## config.mk

```make
export PLATFORM = asap7
export DESIGN_NAME = ws2812_frame_sender
export DESIGN_NICKNAME = d
export VERILOG_FILES = /design/src/rtl/ws2812_pkg.sv /design/src/rtl/ws2812_bit_encoder.sv /design/src/rtl/ws2812_frame_sender.sv
export SDC_FILE = /design/constraint.sdc
export NUM_CORES = 1
export LEC_CHECK = 0
export BUFFER_PORTS_ARGS = -buffer_cell BUFx2_ASAP7_75t_R
export CAP_MARGIN = 15
export CORE_ASPECT_RATIO = 0.6
export CORE_MARGIN = 2
export CORE_UTILIZATION = 55
export CORNER = BC
export CTS_CLUSTER_SIZE = 8
export DETAILED_ROUTE_END_ITERATION = 10
export GPL_TIMING_DRIVEN = 0
export PLACE_DENSITY = 0.84
export SLEW_MARGIN = 20
export SYNTH_ARGS = -nofsm -noshare
export SYNTH_HDL_FRONTEND = slang
export SYNTH_HIERARCHICAL = 1
export SYNTH_MINIMUM_KEEP_SIZE = 0
export SYNTH_SLANG_ARGS = --single-unit
```

## constraint.sdc

```tcl
# times in ps, capacitances in fF
create_clock -name clk -period 675 [get_ports clk]
set_input_delay 0 -clock clk [delete_from_list [all_inputs] [get_ports clk]]
set_output_delay 0 -clock clk [all_outputs]
set_load 1 [all_outputs]
```

## src/rtl/ws2812_pkg.sv

```systemverilog
// Shared types, default 100 MHz timing and parameter helpers for the WS2812B frame sender.
package ws2812_pkg;

   typedef enum logic [1:0] {
      ST_GAP  = 2'd0,
      ST_IDLE = 2'd1,
      ST_HIGH = 2'd2,
      ST_LOW  = 2'd3
   } ws2812_state_t;

   localparam int GRB_W            = 24;
   localparam int DEF_NUM_LEDS     = 5;
   localparam int DEF_T_BIT        = 125;
   localparam int DEF_T0H          = 40;
   localparam int DEF_T1H          = 80;
   localparam int DEF_RESET_CYCLES = 30000;

   function automatic int cnt_width(input int t_bit, input int reset_cycles);
      int longest;
      longest = (t_bit > reset_cycles) ? t_bit : reset_cycles;
      return $clog2(longest + 32'sd1);
   endfunction

   function automatic int addr_width(input int num_leds);
      return (num_leds > 32'sd1) ? $clog2(num_leds) : 32'sd1;
   endfunction

   function automatic bit timing_ok(input int num_leds, input int t_bit, input int t0h,
                                    input int t1h, input int reset_cycles);
      return (num_leds >= 32'sd1) && (t0h > 32'sd0) && (t0h < t1h) &&
             (t1h < t_bit) && (reset_cycles >= 32'sd1);
   endfunction

endpackage

```

## src/rtl/ws2812_bit_encoder.sv

```systemverilog
// Emits one NZR bit per start: T1H/T0H high cycles, low for the rest of T_BIT.
// bit_done marks the final cycle of the bit so the next start follows with no dead cycle.
module ws2812_bit_encoder
   import ws2812_pkg::*;
#(
   parameter int T_BIT = DEF_T_BIT,
   parameter int T0H   = DEF_T0H,
   parameter int T1H   = DEF_T1H,
   parameter int CNT_W = cnt_width(DEF_T_BIT, DEF_RESET_CYCLES)
) (
   input  logic clk,
   input  logic reset,
   input  logic start,
   input  logic bit_in,
   output logic data_out,
   output logic bit_done
);

   localparam logic [CNT_W-1:0] LAST_C = CNT_W'(T_BIT - 1);
   localparam logic [CNT_W-1:0] T0H_C  = CNT_W'(T0H);
   localparam logic [CNT_W-1:0] T1H_C  = CNT_W'(T1H);

   logic             active_r;
   logic             data_r;
   logic [CNT_W-1:0] cnt_r;
   logic [CNT_W-1:0] high_len_r;
   logic [CNT_W-1:0] cnt_inc_s;

   assign cnt_inc_s = cnt_r + {{(CNT_W-1){1'b0}}, 1'b1};
   assign bit_done  = active_r && (cnt_r == LAST_C);
   assign data_out  = data_r;

   // Phase counter and registered pin level for the bit in flight
   always_ff @(posedge clk) begin
      if (reset) begin
         active_r   <= 1'b0;
         data_r     <= 1'b0;
         cnt_r      <= {CNT_W{1'b0}};
         high_len_r <= {CNT_W{1'b0}};
      end else if (start) begin
         active_r   <= 1'b1;
         data_r     <= 1'b1;
         cnt_r      <= {CNT_W{1'b0}};
         high_len_r <= bit_in ? T1H_C : T0H_C;
      end else if (active_r) begin
         if (cnt_r == LAST_C) begin
            active_r <= 1'b0;
            data_r   <= 1'b0;
            cnt_r    <= {CNT_W{1'b0}};
         end else begin
            cnt_r  <= cnt_inc_s;
            data_r <= (cnt_inc_s < high_len_r);
         end
      end else begin
         data_r <= 1'b0;
         cnt_r  <= {CNT_W{1'b0}};
      end
   end

endmodule

```

## src/rtl/ws2812_frame_sender.sv

```systemverilog
// WS2812B strip driver: pixel memory, frame serialiser and latch gap.
// Optional WS2812_AUTO_REFRESH_EN: any accepted write marks the frame dirty and restarts it from IDLE.
module ws2812_frame_sender
   import ws2812_pkg::*;
#(
   parameter int NUM_LEDS     = DEF_NUM_LEDS,
   parameter int T_BIT        = DEF_T_BIT,
   parameter int T0H          = DEF_T0H,
   parameter int T1H          = DEF_T1H,
   parameter int RESET_CYCLES = DEF_RESET_CYCLES
) (
   input  logic                              clk,
   input  logic                              reset,
   input  logic                              wr_en,
   input  logic [addr_width(NUM_LEDS)-1:0]   wr_addr,
   input  logic [23:0]                       wr_grb,
   input  logic                              go,
   output logic                              data_out,
   output logic                              ready,
   output logic                              frame_done
);

   localparam int AW    = addr_width(NUM_LEDS);
   localparam int CNT_W = cnt_width(T_BIT, RESET_CYCLES);
   localparam logic [AW:0]      NUM_LEDS_C = (AW+1)'(NUM_LEDS);
   localparam logic [AW-1:0]    LAST_PIX_C = AW'(NUM_LEDS - 1);
   localparam logic [CNT_W-1:0] GAP_LAST_C = CNT_W'(RESET_CYCLES - 1);

   if (!timing_ok(NUM_LEDS, T_BIT, T0H, T1H, RESET_CYCLES)) begin : g_param_check
      $error("ws2812_frame_sender: illegal NUM_LEDS/T_BIT/T0H/T1H/RESET_CYCLES combination");
   end

   ws2812_state_t    state_r, next_state_s;
   logic [GRB_W-1:0] pix_mem_r [NUM_LEDS];
   logic [GRB_W-1:0] sr_r, sr_next_s;
   logic [4:0]       bit_idx_r, bit_idx_next_s;
   logic [AW-1:0]    pix_idx_r, pix_idx_next_s, pix_inc_s;
   logic [CNT_W-1:0] gap_cnt_r;
   logic             first_gap_r;
   logic             ready_r, frame_done_r;
   logic             ready_s, frame_done_s;
   logic             wr_accept_s, start_req_s, sending_s, last_bit_s;
   logic             enc_start_s, enc_bit_s, enc_data_s, bit_done_s;

   assign wr_accept_s = wr_en && ({1'b0, wr_addr} < NUM_LEDS_C);
   assign sending_s   = (state_r == ST_HIGH) || (state_r == ST_LOW);
   assign last_bit_s  = (bit_idx_r == 5'd0) && (pix_idx_r == LAST_PIX_C);
   assign pix_inc_s   = pix_idx_r + {{(AW-1){1'b0}}, 1'b1};

`ifdef WS2812_AUTO_REFRESH_EN
   logic dirty_r;
   assign start_req_s = go || dirty_r;

   // Dirty flag: a write always wins over the clear so no update is lost
   always_ff @(posedge clk) begin
      if (reset) begin
         dirty_r <= 1'b0;
      end else if (wr_accept_s) begin
         dirty_r <= 1'b1;
      end else if ((state_r == ST_IDLE) && start_req_s) begin
         dirty_r <= 1'b0;
      end else begin
         dirty_r <= dirty_r;
      end
   end
`else
   assign start_req_s = go;
`endif

   // State register
   always_ff @(posedge clk) begin
      if (reset) begin
         state_r <= ST_GAP;
      end else begin
         state_r <= next_state_s;
      end
   end

   // Next-state logic; HIGH/LOW follow the encoder's pin level
   always_comb begin
      next_state_s = state_r;
      case (state_r)
         ST_GAP:  next_state_s = (gap_cnt_r == GAP_LAST_C) ? ST_IDLE : ST_GAP;
         ST_IDLE: next_state_s = start_req_s ? ST_HIGH : ST_IDLE;
         ST_HIGH, ST_LOW: begin
            if (bit_done_s) begin
               next_state_s = last_bit_s ? ST_GAP : ST_HIGH;
            end else begin
               next_state_s = enc_data_s ? ST_HIGH : ST_LOW;
            end
         end
         default: next_state_s = ST_GAP;
      endcase
   end

   // Output decode, registered below so ready and frame_done change on the state edge
   always_comb begin
      ready_s      = (next_state_s == ST_IDLE);
      frame_done_s = (state_r == ST_GAP) && (next_state_s == ST_IDLE) && !first_gap_r;
   end

   // Registered outputs
   always_ff @(posedge clk) begin
      if (reset) begin
         ready_r      <= 1'b0;
         frame_done_r <= 1'b0;
      end else begin
         ready_r      <= ready_s;
         frame_done_r <= frame_done_s;
      end
   end

   // Shift register / index sequencing and the bit handed to the encoder
   always_comb begin
      sr_next_s      = sr_r;
      bit_idx_next_s = bit_idx_r;
      pix_idx_next_s = pix_idx_r;
      enc_start_s    = 1'b0;
      if ((state_r == ST_IDLE) && start_req_s) begin
         sr_next_s      = pix_mem_r[0];
         bit_idx_next_s = 5'd23;
         pix_idx_next_s = {AW{1'b0}};
         enc_start_s    = 1'b1;
      end else if (sending_s && bit_done_s) begin
         if (bit_idx_r != 5'd0) begin
            sr_next_s      = {sr_r[GRB_W-2:0], 1'b0};
            bit_idx_next_s = bit_idx_r - 5'd1;
            enc_start_s    = 1'b1;
         end else if (pix_idx_r < LAST_PIX_C) begin
            sr_next_s      = pix_mem_r[pix_inc_s];
            bit_idx_next_s = 5'd23;
            pix_idx_next_s = pix_inc_s;
            enc_start_s    = 1'b1;
         end else begin
            enc_start_s    = 1'b0;
         end
      end else begin
         enc_start_s = 1'b0;
      end
      enc_bit_s = sr_next_s[GRB_W-1];
   end

   // Datapath registers, latch-gap counter and pixel memory
   always_ff @(posedge clk) begin
      if (reset) begin
         sr_r        <= {GRB_W{1'b0}};
         bit_idx_r   <= 5'd0;
         pix_idx_r   <= {AW{1'b0}};
         gap_cnt_r   <= {CNT_W{1'b0}};
         first_gap_r <= 1'b1;
         for (int i = 0; i < NUM_LEDS; i++) begin
            pix_mem_r[i] <= {GRB_W{1'b0}};
         end
      end else begin
         sr_r      <= sr_next_s;
         bit_idx_r <= bit_idx_next_s;
         pix_idx_r <= pix_idx_next_s;
         if ((state_r == ST_GAP) && (gap_cnt_r != GAP_LAST_C)) begin
            gap_cnt_r <= gap_cnt_r + {{(CNT_W-1){1'b0}}, 1'b1};
         end else begin
            gap_cnt_r <= {CNT_W{1'b0}};
         end
         if ((state_r == ST_GAP) && (next_state_s == ST_IDLE)) begin
            first_gap_r <= 1'b0;
         end else begin
            first_gap_r <= first_gap_r;
         end
         if (wr_accept_s) begin
            pix_mem_r[wr_addr] <= wr_grb;
         end else begin
            pix_mem_r[wr_addr] <= pix_mem_r[wr_addr];
         end
      end
   end

   ws2812_bit_encoder #(
      .T_BIT (T_BIT),
      .T0H   (T0H),
      .T1H   (T1H),
      .CNT_W (CNT_W)
   ) u_enc (
      .clk      (clk),
      .reset    (reset),
      .start    (enc_start_s),
      .bit_in   (enc_bit_s),
      .data_out (enc_data_s),
      .bit_done (bit_done_s)
   );

   assign data_out   = enc_data_s;
   assign ready      = ready_r;
   assign frame_done = frame_done_r;

endmodule

```

==> flow_summary.yaml <==
global_routing:
  grt_pass1_vias: 8665
  grt_pass1_wl_um: 4490
  grt-ovfl-total: 0
  grtUsageTotal: 0.0892
  grt_max_degree: 17
floorplanning:
  dieWidth_um: 24.1
  die-area_um2: 386
  core.rowCount: 43
  io_pins: 34
  die_h_um: 16.0
  start_util: 0.573
  core-area_um2: 232
worst_setup_path:
  crit_type: "reg -> reg"
  cpMaxStageDelayCell: "OA211x2"
  required_ps: 736
  crit_fanout: 15
  cp-start-kind: "flop"
  arrival_ps: 433
  end_kind: "flop"
  path_cells: "BUFx3 -> NOR3x1 -> AND5x1 -> AND5x1 -> BUFx3 -> AND2x2 -> NAND2x1 -> OA21x2 -> INVx4 -> BUFx12f -> OR3x1 -> BUFx5 -> NOR2x1 -> OA211x2"
  reg2reg_slack_ps: 303
  crit_buf_inv: 5
  critPathTopFamily: "simple AND/OR/NAND/NOR gates"
  slowest_delay_ps: 35
synth:
  synth_area_um2: 133
  syn_inst: 975
  synth_nets: 1006
  yosysTopAreaCell: "DFFHQNx1"
  yosys_register_bits: 191
  synthDistinctLibCells: 37
  seq_area_frac_synth: 0.419
  synth.top_cell.area_share: 0.419
  ys_top_cells_by_area: "DFFHQNx1 42%, OAI21x1 12%, OA21x2 11%"
  yosysWarnings: 36
  avgSynthCellArea_um2: 0.136
routing:
  post-route-drc-count: 0
  drt-m2-wl_um: 1170
  wl_m4_um: 434
  drt_first_pass_iters: 4
  ant_nets: 0
  num_vias: 9806
  routed_via_density: 7.78
  drt-initial-drc-count: 170
  finalWirelength_um: 2850
  wl_per_cell_um: 2.26
  wl_m3_um: 1200
layout:
  final_area_um2: 153
  finish.utilization: 0.660
  nets: 1193
  n_fill_cell: 1083
  instances_no_fill: 1260
  syn_to_final_growth_pct: 15.3
  multi_input_area_um2: 66.6
  seq_area_um2: 55.7
  n_antenna_cell: 0
  drive_above_1_share: 0.457
placement:
  placedCellCount: 1094
  gp_congestion: 0.590
  numPortBuffers: 33
  dp_hpwl_um: 2020
  placed_area_um2: 138
clocking:
  postCtsSetupBuffers: 0
  clk_pin_slew_ps: 14
  cts_tree: "built"
  htree_levels: 4
  cts_buffers: 17
  clockRootBuffer: "BUFx4"
  clock-sinks: 191
  clkLatencyLatePin_ps: 66
  cts_buffer_depth: 2
power:
  p_clk_frac: 0.415
  switching_share: 0.221
  fin_total_pwr_w: 0.000899
  p_leak_nw: 102
  vdd_drop_max_uv: 3570
  powerDensity_nw_per_um2: 5870
  power.switching_w: 0.000199
  p_int_w: 0.000700
  power_frac_comb: 0.082
  power_frac_seq: 0.503
job:
  drv_cap: 0
sta:
  fin_tns_setup_ps: 0
  slew_violations: 0
  slew-limit-headroom: 0.818
  finalSetupViolCount: 0
  max_freq_mhz: 2690
  final.min_clock_period_ps: 372
  rsz0062_at_grt: "false"
  tightest_slew_ps: 58.1
  finalClockSkew_ps: 5.37
  fin_crit_sh: 0.551
  hold_viol: 0
min_path:
  hold_class: "in -> reg"
status:
  status: "complete, no violations"
-- metal layers --
| layer | track usage | vias to the layer above | part of all wire |
|---|---|---|---|
| M1 | - | 3776 | - |
| M2 | 0.238 | 5297 | 0.41 |
| M3 | 0.150 | 680 | 0.42 |
| M4 | 0.0318 | 53 | 0.15 |
| M5 | 0.0184 | 0 | 0.016 |
| M6 | 0 | 0 | 0 |
| M7 | 0 | - | 0 |
-- worst min-delay path: stages --
cell	delay, ps
BUFx2	10
BUFx2	12
BUFx2	12
BUFx2	12
BUFx2	17
OA21x2	18
-- state kept, by name (all words and copies together), names as in the netlist --
| register | count |
|---|---|
| bit_idx_r | 5 |
| first_gap_r | 1 |
| frame_done | 1 |
| gap_cnt_r | 15 |
| pix_idx_r | 3 |
| pix_mem_r | 120 |
| ready | 1 |
| sr_r | 24 |
| state_r | 2 |
| u_enc/active_r | 1 |
| u_enc/cnt_r | 15 |
| u_enc/data_out | 1 |
| u_enc/high_len_r | 2 |
-- through the flow --
| step | worst slack, ps | hold slack, ps |
|---|---|---|
| floorplan | 331 | -3.68 |
| global placement | 305 | 15.0 |
| detailed placement | 304 | 15.6 |
| CTS | 309 | 1.86 |
| global route | 289 | 0.567 |
| finish | 303 | 4.04 |
-- cell usage after synthesis --
master      n
AND2x2     10
AND2x4      3
AND3x1     25
AND4x1      9
AND5x1      3
AND5x2      1
AO21x1     26
AO22x1      3
AO22x2     15
AO32x1      2
AOI211x1    1
AOI21x1     5
BUFx12f     2
BUFx2      64
BUFx3       6
BUFx4       1
BUFx4f      3
BUFx5       1
BUFx6f      2
DFFHQNx1  191
INVx1      90
INVx4       1
NAND2x1    64
NOR2x1     15
NOR3x1     10
OA211x2    57
OA21x2    149
OA222x2     2
OAI21x1   134
OAI22x1    18
OR2x2       7
OR3x1      27
OR4x1      12
OR5x1       2
XNOR2x1     1
XNOR2x2    10
XOR2x2      3
-- final cells by class --
type                       count  area share
sequential                   191       0.364
inverter                      91      0.0263
timing repair buffer         168      0.0800
tap                           86      0.0164
clock buffer                  30      0.0353
buffer                        79      0.0429
clock inverter                 1    0.000666
multi-input combinational    614       0.435
-- worst paths after layout --
path / end / startpoint / cells after the start
setup / recovery: u_enc/cnt_r[13] / u_enc/cnt_r[6] / 14
hold / removal: pix_mem_r[2][11] / wr_grb[11] / 6
setup reg to reg: u_enc/cnt_r[13] / u_enc/cnt_r[6] / 14
hold reg to reg: first_gap_r / first_gap_r / 1
-- cell families after synthesis --
kind of cell | after synthesis | synth area share
AO/OA/AOI/OAI | 412 | 0.349
flip-flops | 191 | 0.419
AND/OR/NAND/NOR | 188 | 0.136
buffers and inverters | 170 | 0.0798
XOR/XNOR | 14 | 0.0170
-- power groups by stage --
stage | Sequential, W | Clock (W) | Combinational, W
after floorplan | 0.000465 | 0 | 0.0000438
after global placement | 0.000466 | 0 | 0.0000565
after detailed placement | 0.000466 | 0 | 0.0000571
after CTS | 0.000453 | 0.000374 | 0.0000728
after global routing | 0.000453 | 0.000386 | 0.0000770
final | 0.000452 | 0.000373 | 0.0000738
-- placed cells by master, fill, tap and decap left out, types with 4 or more instances in the layout --
cell      synthesis  routed
NOR3x1           10      10
BUFx10            0      16
NAND2x1          64      64
OAI22x1          18      18
DFFHQNx1        191     191
OR4x1            12      12
AND3x1           25      25
OR3x1            27      27
BUFx12            0       4
AO22x2           15      15
OA21x2          149     149
AND4x1            9       9
BUFx2            64     238
BUFx3             6       6
AO21x1           26      26
OR2x2             7       7
NOR2x1           15      15
XNOR2x2          10      10
AND2x2           10      10
OAI21x1         134     134
INVx1            90      90
OA211x2          57      57
BUFx4f            3       5
AOI21x1           5       5
-- timing repair --
item                      4_1_cts  5_1_grt
hold endpoints to repair      137        0
gates resized for setup         0        0
hold buffers                  135        0
(Power assumes the default switching activity.)
